## config.mk

```make
export PLATFORM = ihp-sg13g2
export DESIGN_NAME = multicycle_control
export DESIGN_NICKNAME = d
export VERILOG_FILES = /design/src/rtl/multicycle_control.sv
export SDC_FILE = /design/constraint.sdc
export NUM_CORES = 1
export LEC_CHECK = 0
export ABC_AREA = 1
export BUFFER_PORTS_ARGS = -buffer_cell sg13g2_buf_4
export CAP_MARGIN = 0
export CORE_UTILIZATION = 37
export CTS_BUF_LIST = sg13g2_buf_8
export DETAILED_ROUTE_END_ITERATION = 16
export HOLD_SLACK_MARGIN = 0.02
export PLACE_DENSITY = 0.63
export SLEW_MARGIN = 10
export SYNTH_ARGS = -nofsm -noshare
export SYNTH_HDL_FRONTEND = slang
export SYNTH_SLANG_ARGS = --single-unit
```

## constraint.sdc

```tcl
create_clock -name clock_in -period 2.6 [get_ports clock_in]
set_input_delay 0.26 -clock clock_in [delete_from_list [all_inputs] [get_ports clock_in]]
set_output_delay 0.26 -clock clock_in [all_outputs]
set_load 0.02 [all_outputs]
```

## src/rtl/multicycle_control.sv

```systemverilog
// rtl/multicycle_control.sv - Moore FSM sequencing the multi-cycle MIPS datapath
// Optional feature: define MULTICYCLE_ADDI_EN to add addi (opcode 001000) via ADDIEX/ADDIWB.
module multicycle_control #(
  parameter int MEM_LATENCY = 0
) (
  input  logic       clock_in,
  input  logic       reset_in,
  input  logic [5:0] opcode_in,
  input  logic       zero_in,
  output logic       pcWrite_out,
  output logic [1:0] pcSrc_out,
  output logic       iorD_out,
  output logic       memRead_out,
  output logic       memWrite_out,
  output logic       irWrite_out,
  output logic       memtoReg_out,
  output logic       regWrite_out,
  output logic       regDst_out,
  output logic       aluSrcA_out,
  output logic [1:0] aluSrcB_out,
  output logic [1:0] aluOp_out,
  output logic       illegal_out,
  output logic [3:0] state_out
);

  typedef enum logic [3:0] {
    S_FETCH   = 4'd0,
    S_DECODE  = 4'd1,
    S_MEMADR  = 4'd2,
    S_MEMRD   = 4'd3,
    S_MEMWB   = 4'd4,
    S_MEMWR   = 4'd5,
    S_EXECUTE = 4'd6,
    S_ALUWB   = 4'd7,
    S_BRANCH  = 4'd8,
    S_JUMP    = 4'd9,
    S_ADDIEX  = 4'd10,
    S_ADDIWB  = 4'd11
  } state_t;

  localparam logic [5:0] OP_RTYPE = 6'b000000;
  localparam logic [5:0] OP_LW    = 6'b100011;
  localparam logic [5:0] OP_SW    = 6'b101011;
  localparam logic [5:0] OP_BEQ   = 6'b000100;
  localparam logic [5:0] OP_J     = 6'b000010;
`ifdef MULTICYCLE_ADDI_EN
  localparam logic [5:0] OP_ADDI  = 6'b001000;
`endif
  localparam logic [3:0] LAT      = 4'(MEM_LATENCY);

  state_t     r_state;
  state_t     w_next;
  logic [3:0] r_wait;
  logic [5:0] r_opcode;
  logic       w_mem_state;
  logic       w_mem_done;

  assign w_mem_state = (r_state == S_FETCH) || (r_state == S_MEMRD) || (r_state == S_MEMWR);
  assign w_mem_done  = (r_wait == LAT);

  // Wait counter only advances while a memory state is being held; any exit clears it.
  always_ff @(posedge clock_in) begin
    if (reset_in) begin
      r_state  <= S_FETCH;
      r_wait   <= '0;
      r_opcode <= '0;
    end else begin
      r_state <= w_next;
      if (w_mem_state && !w_mem_done) r_wait <= r_wait + 4'd1;
      else                            r_wait <= '0;
      if (r_state == S_DECODE) r_opcode <= opcode_in;
    end
  end

  always_comb begin
    w_next       = r_state;
    pcWrite_out  = 1'b0;
    pcSrc_out    = 2'b00;
    iorD_out     = 1'b0;
    memRead_out  = 1'b0;
    memWrite_out = 1'b0;
    irWrite_out  = 1'b0;
    memtoReg_out = 1'b0;
    regWrite_out = 1'b0;
    regDst_out   = 1'b0;
    aluSrcA_out  = 1'b0;
    aluSrcB_out  = 2'b00;
    aluOp_out    = 2'b00;
    illegal_out  = 1'b0;
    state_out    = r_state;
    case (r_state)
      S_FETCH: begin
        memRead_out = 1'b1;
        aluSrcB_out = 2'b01;
        irWrite_out = w_mem_done;
        pcWrite_out = w_mem_done;
        if (w_mem_done) w_next = S_DECODE;
      end
      S_DECODE: begin
        aluSrcB_out = 2'b11;
        case (opcode_in)
          OP_RTYPE:     w_next = S_EXECUTE;
          OP_LW, OP_SW: w_next = S_MEMADR;
          OP_BEQ:       w_next = S_BRANCH;
          OP_J:         w_next = S_JUMP;
`ifdef MULTICYCLE_ADDI_EN
          OP_ADDI:      w_next = S_ADDIEX;
`endif
          default: begin
            w_next      = S_FETCH;
            illegal_out = 1'b1;
          end
        endcase
      end
      S_MEMADR: begin
        aluSrcA_out = 1'b1;
        aluSrcB_out = 2'b10;
        w_next      = (r_opcode == OP_SW) ? S_MEMWR : S_MEMRD;
      end
      S_MEMRD: begin
        memRead_out = 1'b1;
        iorD_out    = 1'b1;
        if (w_mem_done) w_next = S_MEMWB;
      end
      S_MEMWB: begin
        regWrite_out = 1'b1;
        memtoReg_out = 1'b1;
        w_next       = S_FETCH;
      end
      S_MEMWR: begin
        memWrite_out = 1'b1;
        iorD_out     = 1'b1;
        if (w_mem_done) w_next = S_FETCH;
      end
      S_EXECUTE: begin
        aluSrcA_out = 1'b1;
        aluOp_out   = 2'b10;
        w_next      = S_ALUWB;
      end
      S_ALUWB: begin
        regWrite_out = 1'b1;
        regDst_out   = 1'b1;
        w_next       = S_FETCH;
      end
      S_BRANCH: begin
        aluSrcA_out = 1'b1;
        aluOp_out   = 2'b01;
        pcSrc_out   = 2'b01;
        pcWrite_out = zero_in;
        w_next      = S_FETCH;
      end
      S_JUMP: begin
        pcWrite_out = 1'b1;
        pcSrc_out   = 2'b10;
        w_next      = S_FETCH;
      end
`ifdef MULTICYCLE_ADDI_EN
      S_ADDIEX: begin
        aluSrcA_out = 1'b1;
        aluSrcB_out = 2'b10;
        w_next      = S_ADDIWB;
      end
      S_ADDIWB: begin
        regWrite_out = 1'b1;
        w_next       = S_FETCH;
      end
`endif
      default: w_next = S_FETCH;
    endcase
    // Reset silences every strobe immediately, so an aborted instruction cannot write.
    if (reset_in) begin
      pcWrite_out  = 1'b0;
      pcSrc_out    = 2'b00;
      iorD_out     = 1'b0;
      memRead_out  = 1'b0;
      memWrite_out = 1'b0;
      irWrite_out  = 1'b0;
      memtoReg_out = 1'b0;
      regWrite_out = 1'b0;
      regDst_out   = 1'b0;
      aluSrcA_out  = 1'b0;
      aluSrcB_out  = 2'b00;
      aluOp_out    = 2'b00;
      illegal_out  = 1'b0;
    end
  end

endmodule

```

==> reports/results.md, run 1 <==
Outcome
• run status: finished clean

Clocking
• worst-case clock buffer depth: 2
• CTS tree: built
• maximum level of the CTS H-tree: 1
• clock-pin slew reported for the worst setup and hold paths after clock tree synthesis: 0.03 ns
• Worst-Skew Late Latency: 0.13 ns
• total clock buffers created by CTS: 3
• hold-fix buffers at CTS: 0
• cells resized by post-CTS repair: 0
• number of buffers inserted by post-CTS setup repair: 0
• Root Buffer: buf_8
• clk sink count: 14

STA
• min cycle time layout: 1.44 ns
• worst-case clock skew: 0.00284 ns
• number of max-fanout violations in the final report: 0
• final hold viol count: 0
• Max Transition Viols Final: 0
• slew at the pin with the worst max-slew slack: 0.374 ns
• number of setup violations in the final report: 0
• portion of the clock cycle consumed by the worst path in the final layout: 0.555
• PnR worst setup slack: 1.16 ns
• accumulated negative setup slack: 0 ns
• Min Hold Slack: 0.296 ns
• setup repair after global routing missed its margin: false
• Relative slew margins: 0.851
• highest achievable clock rate: 693 MHz

Cells and area
• count of filler cells inserted in the layout: 261
• fraction of layout cells with a size suffix above 1: 0.274
• total inserted antenna cells: 0
• area added between synthesis and finish: 31.7%
• final standard cell area without fillers: 0.00228 mm2
• post-layout net count: 190

Drt
• post-route antenna net violation count: 0
• DRC violation count after routing: 0
• Pre-Repair DR Iteration Count: 4
• initial detailed-routing violation count: 40
• Metal4 wire len: 15 um
• Routed Wire Length: 3.56 mm
• Vias: 933
• routed length on Metal3: 1.75 mm
• routed length on Metal2: 1.79 mm
• final routed wire length divided by cell count: 19.9 um
• via density per instance: 5.21

Critical path
• type of origin of the critical path: register
• arrival time worst endpoint: 1.18 ns
• critical path fanouts, max: 7
• sort of element at the end of the critical path: output port
• cell count of the worst reg-to-reg path: 9
• critical path type: register to output port
• Worst EP required: 2.34 ns

Yosys
• Mapped Avg Cell Area: 12.7 um2
• count of warnings emitted by yosys: 1
• sequential fraction of the synthesis area: 0.397
• area of the mapped netlist: 0.00173 mm2
• Mapped Cells: 136
• number of distinct standard cells referenced by the synthesized netlist: 22
• flops & latches, synth: 14

Power and ir drop
• sequential group share of total power: 0.613
• proportion of power drawn by the clock network: 0.268
• Combinational Power Share: 0.119
• power spent charging and discharging nets: 89.2 uW
• Pint: 414 uW
• Power Density: 221 mW/mm2
• switching fraction of total power: 0.177
• total leakage power: 0.142 uW
• maximum vdd ir drop: 0.00364 V

Job
• number of maximum-capacitance violations: 0

Placed design
• pre-CTS setup slack: 1.31 ns
• Buffers on Ports: 28
• area after detailed placement: 0.00221 mm2
• final weighted congestion of routability-driven global placement: 0.485
• DPL Wire Length: 2.95 mm

Global route
• Metal3 Resource Use GR: 0.0808
• vias in the first global route: 988
• first-pass GRT wire length: 5.78 mm
• sum of overflow across all layers after global routing: 0
• pin count of the biggest net entering global routing: 9
• global routing usage on Metal2: 0.119
• GRT Overall Usage: 0.0487
• global routing's busiest layer: Metal2
• Metal4 Resource Use GR: 0
• number of antenna violations at the first check in global routing: 0

Floorplanning
• number of tap instances: 0
• die extent in x: 103 um
• Starting Density: 0.398
• core region area: 0.00435 mm2
• IO Pins: 29
• DIE AREA: 0.0107 mm2
• number of rows in the core area: 17
• floorplan die height: 103 um

Hold path
• Hold Crit Depth: 1
• class of the tightest hold or removal check: register to register

==> cells by family after synthesis <==
logic type,after synthesis,share of synthesized area
other,1,0.00420
XOR/XNOR,1,0.00839
buffers and inverters,23,0.0955
AND/OR/NAND/NOR,78,0.393
AO/OA/AOI/OAI,19,0.102
flip-flops,14,0.397
==> cells in the final DEF (no fill, tap or decap) <==
cell      count
buf_4        28
nor2_1       20
nand2_1      16
inv_1        14
dfrbpq_1     14
tiehi        14
a21oi_1      10
nand3_1       9
o21ai_1       8
nor2_2        7
nor4_1        6
nand2_2       6
nor3_1        5
nor2b_1       5
inv_2         3
buf_8         3
buf_1         3
inv_4         2
nand2b_1      2
and2_1        1
a21o_1        1
nand3b_1      1
xnor2_1       1
==> through the flow <==
step	power [uW]	util	instances
2_1_floorplan	347	-	149
3_3_place_gp	370	0.507	176
3_5_place_dp	371	0.507	176
4_1_cts	505	0.524	179
5_1_grt	519	0.524	179
6_report	503	0.524	179
==> synth_stat cells <==
| library cell | number | share of area |
|---|---|---|
| buf_8 | 1 | 0.014 |
| and2_1 | 1 | 0.0052 |
| nor4_1 | 6 | 0.038 |
| nand2_2 | 6 | 0.038 |
| tiehi | 1 | 0.0042 |
| inv_2 | 3 | 0.013 |
| nand3b_1 | 1 | 0.0073 |
| xnor2_1 | 1 | 0.0084 |
| nor2b_1 | 5 | 0.026 |
| nand2_1 | 16 | 0.067 |
| nand3_1 | 9 | 0.047 |
| nand2b_1 | 2 | 0.010 |
| dfrbpq_1 | 14 | 0.40 |
| o21ai_1 | 8 | 0.042 |
| nor2_2 | 7 | 0.044 |
| a21o_1 | 1 | 0.0073 |
| inv_1 | 14 | 0.044 |
| a21oi_1 | 10 | 0.052 |
| nor2_1 | 20 | 0.084 |
| buf_1 | 3 | 0.013 |
| nor3_1 | 5 | 0.026 |
| inv_4 | 2 | 0.013 |
==> registers in the layout (all words and copies together) (netlist names) <==
register / flops
state_out: 4
r_wait: 4
r_opcode: 6
==> critical path, stage by stage, from the launching register on <==
cell	delay [ns]
dfrbpq_1	0.25
nor2_2	0.11
inv_1	0.07
nor4_1	0.31
a21oi_1	0.14
nand2b_1	0.07
buf_4	0.11
==> per-layer routing <==
layer / vias up / part of all wire
Metal1: 521 / -
Metal2: 405 / 0.50
Metal3: 7 / 0.49
Metal4: 0 / 0.0042
Metal5: - / 0
==> final cells by class <==
class	instances	area, um2	area share
timing repair buffer	31	428	0.188
sequential	14	686	0.301
multi-input combinational	98	871	0.382
clock buffer	3	70.8	0.0311
inverter	19	120	0.0526
tie	14	102	0.0446
==> final timing paths <==
| path | from | to | slack [ns] |
|---|---|---|---|
| setup reg to reg | state_out[0] | state_out[1] | 1.43 |
| hold reg to reg | r_wait[0] | r_wait[0] | 0.30 |
| setup / recovery | state_out[1] | pcWrite_out | 1.16 |
| hold / removal | r_wait[0] | r_wait[0] | 0.30 |
==> power groups by stage <==
| stage | registers, uW | logic [uW] | clock network (uW) |
|---|---|---|---|
| after floorplan | 311 | 36.2 | 0 |
| after global placement | 311 | 59.4 | 0 |
| after detailed placement | 311 | 59.7 | 0 |
| after CTS | 308 | 60.1 | 137 |
| after global routing | 309 | 66.9 | 144 |
| final | 308 | 59.8 | 135 |
Note: power is estimated with default switching activity, not from simulation.
==> run 2: changes to the inputs <==
==> constraint.sdc (replaced) <==
create_clock -name clock_in -period 1.4 [get_ports clock_in]
set_input_delay 0.14 -clock clock_in [delete_from_list [all_inputs] [get_ports clock_in]]
set_output_delay 0.14 -clock clock_in [all_outputs]
set_load 0.02 [all_outputs]
==> run 2 against run 1 <==
Effect of this change:
- utilization rose by 0.42 points
- worst hold slack got worse by 0.12 ns
- combinational power is 86% higher
- cell count up 0.56%
- non-clock buffer count increased by 1
- sequential share of layout area is 0.24 points lower
- die area unchanged
- routed wire length rose by 0.59%
- clock skew shrank 0.0012 ns
- setup slack lost 1.0 ns
- critical endpoint is now illegal_out
- largest cell class unchanged
==> reports/results.md, run 2 (synthesis results as in run 1) <==
STA
• Relative slew margins: 0.917, +0.0663
• setup repair after global routing missed its margin: false
• min cycle time layout: 1.28 ns
• number of max-fanout violations in the final report: 0, unchanged
• slew at the pin with the worst max-slew slack: 0.208 ns, -0.166 ns
• highest achievable clock rate: 779 MHz
• accumulated negative setup slack: 0 ns, unchanged
• final hold viol count: 0, unchanged
• portion of the clock cycle consumed by the worst path in the final layout: 0.916
• number of setup violations in the final report: 0, unchanged
• worst-case clock skew: 0.00164 ns, -0.00120 ns
• Min Hold Slack: 0.180 ns, -0.116 ns
• Max Transition Viols Final: 0, unchanged

Cells and area
• post-layout net count: 191, +0.53%
• commonest non-fill, non-tap cell in the layout: buf_4
• count of filler cells inserted in the layout: 266, +1.9%
• Largest register FFs: 6, unchanged
• Top reg by flops: r_opcode
• Finished Layout Cells: 180, +0.56%
• area added between synthesis and finish: 32.7%
• total inserted antenna cells: 0, unchanged
• fraction of layout cells with a size suffix above 1: 0.278, +0.00403
• most used cells in the layout excluding fill and tap cells: 28 x buf_4, 20 x nor2_1, 16 x nand2_1

Clocking
• maximum level of the CTS H-tree: 1, unchanged
• worst-case clock buffer depth: 2, unchanged
• Worst-Skew Late Latency: 0.13 ns, about the same
• hold-fix buffers at CTS: 0, unchanged
• clock-pin slew reported for the worst setup and hold paths after clock tree synthesis: 0.03 ns, about the same
• total clock buffers created by CTS: 3, unchanged
• number of buffers inserted by post-CTS setup repair: 0, unchanged
• clk sink count: 14, unchanged
• Root Buffer: buf_8
• CTS tree: built

Critical path
• reg-to-reg critical path startpoint: state_out[2]
• reg-to-reg slack, setup: 0.23 ns, -1.20 ns
• sort of element at the end of the critical path: output port
• type of origin of the critical path: register
• critical path type: register to output port
• critical path fanouts, max: 7, unchanged
• worst reg2reg path endpoint: state_out[1]
• cell count of the worst reg-to-reg path: 8, -1
• arrival time worst endpoint: 1.14 ns, -0.04 ns
• Worst EP required: 1.26 ns, -1.08 ns

Floorplanning
• number of rows in the core area: 17, unchanged
• IO Pins: 29, unchanged
• DIE AREA: 0.0107 mm2, unchanged
• floorplan die height: 103 um, unchanged
• core region area: 0.00435 mm2, unchanged
• die extent in x: 103 um, unchanged
• Starting Density: 0.398, unchanged
• number of tap instances: 0, unchanged

Drt
• Pre-Repair DR Iteration Count: 4, unchanged
• DRC violation count after routing: 0, unchanged
• post-route antenna net violation count: 0, unchanged
• initial detailed-routing violation count: 54, +35%
• Metal4 wire len: 19 um, +27%
• routed length on Metal3: 1.80 mm, +2.5%
• routed length on Metal2: 1.76 mm, -1.6%
• Vias: 952, +2.0%
• Routed Wire Length: 3.58 mm, +0.59%
• final routed wire length divided by cell count: 19.9 um, about the same
• via density per instance: 5.29, +1.5%

Placed design
• Buffers on Ports: 28, unchanged
• number of placed instances, taps included: 177, +0.57%
• DPL Wire Length: 3.01 mm, +2.0%
• final weighted congestion of routability-driven global placement: 0.483, -0.49%

Power and ir drop
• sequential group share of total power: 0.612, about the same
• Pint: 768 uW, +86%
• proportion of power drawn by the clock network: 0.269, about the same
• power spent charging and discharging nets: 167 uW, +88%
• total leakage power: 0.140 uW, -1.6%
• Combinational Power Share: 0.119, about the same
• maximum vdd ir drop: 0.00239 V, -34%
• Power Density: 408 mW/mm2, +85%
• switching fraction of total power: 0.179, +0.00150

Global route
• first-pass GRT wire length: 6.00 mm, +3.9%
• number of antenna violations at the first check in global routing: 0, unchanged
• pin count of the biggest net entering global routing: 9, unchanged
• GRT Overall Usage: 0.0498, +0.00108
• vias in the first global route: 1037, +5.0%
• sum of overflow across all layers after global routing: 0, unchanged

Job
• number of maximum-capacitance violations: 0, unchanged

Hold path
• class of the tightest hold or removal check: primary input to register
• endpoint of the worst hold path: r_opcode[4]
• critical hold path startpoint: opcode_in[4]
• Hold Crit Depth: 3, +2

Outcome
• run status: finished clean

==> run 2: cell count changes in the layout (fill, tap and decap cells not counted), sizes merged <==
| cell | change |
|---|---|
| buf | +1 |
==> run 2: repair_timing <==
item	CTS	global route
setup endpoints to repair	0	1
resized for setup	0	1
hold endpoints to repair	0	0
==> run 2: critical path, cell delays in order (launching register included) <==
cell      delay [ns]
dfrbpq_1        0.25
nor2_2          0.15
inv_4           0.06
nor2_2          0.16
inv_4           0.07
nor4_1          0.17
buf_4           0.15
==> run 2: per-stage QoR <==
| step | util | setup slack, ns | cell area [um2] | power (uW) |
|---|---|---|---|---|
| floorplan | - | 0.160 | 1820 | 644 |
| global placement | 0.509 | 0.251 | 2210 | 687 |
| detailed placement | 0.509 | 0.243 | 2210 | 689 |
| CTS | 0.525 | 0.0879 | 2280 | 942 |
| global route | 0.528 | 0.00558 | 2300 | 972 |
| finish | 0.528 | 0.117 | 2300 | 936 |
==> run 2: power by group through the flow <==
stage / combinational, uW / sequential (uW) / clock (uW)
global placement: 110 / 577 / 0
global route: 125 / 573 / 274
floorplan: 67.2 / 577 / 0
detailed placement: 111 / 577 / 0
CTS: 112 / 572 / 258
finish: 111 / 573 / 252
==> run 2: area by class of cell <==
cell class / count / area, um2 / share of cell area
multi-input cells: 98 / 882 / 0.384
repair buffers: 32 / 435 / 0.190
clock buffers: 3 / 70.8 / 0.0308
inverters: 19 / 120 / 0.0522
flip-flops and latches: 14 / 686 / 0.299
tie cells: 14 / 102 / 0.0443
==> run 2: how the worst max path moves through the flow <==
stage | startpoint | end
2_1_floorplan | state_out[1] | pcWrite_out
3_3_place_gp | state_out[2] | state_out[1]
3_5_place_dp | state_out[1] | pcWrite_out
4_1_cts | state_out[1] | pcWrite_out
5_1_grt | state_out[2] | illegal_out
6_report | state_out[2] | illegal_out
==> run 2: per-layer routing <==
metal | vias to the layer above | part of all wire | GRT usage
Metal4 | 0 | 0.0053 | 0
Metal1 | 520 | - | -
Metal5 | - | 0 | 0
Metal3 | 7 | 0.50 | 0.0862
Metal2 | 425 | 0.49 | 0.117
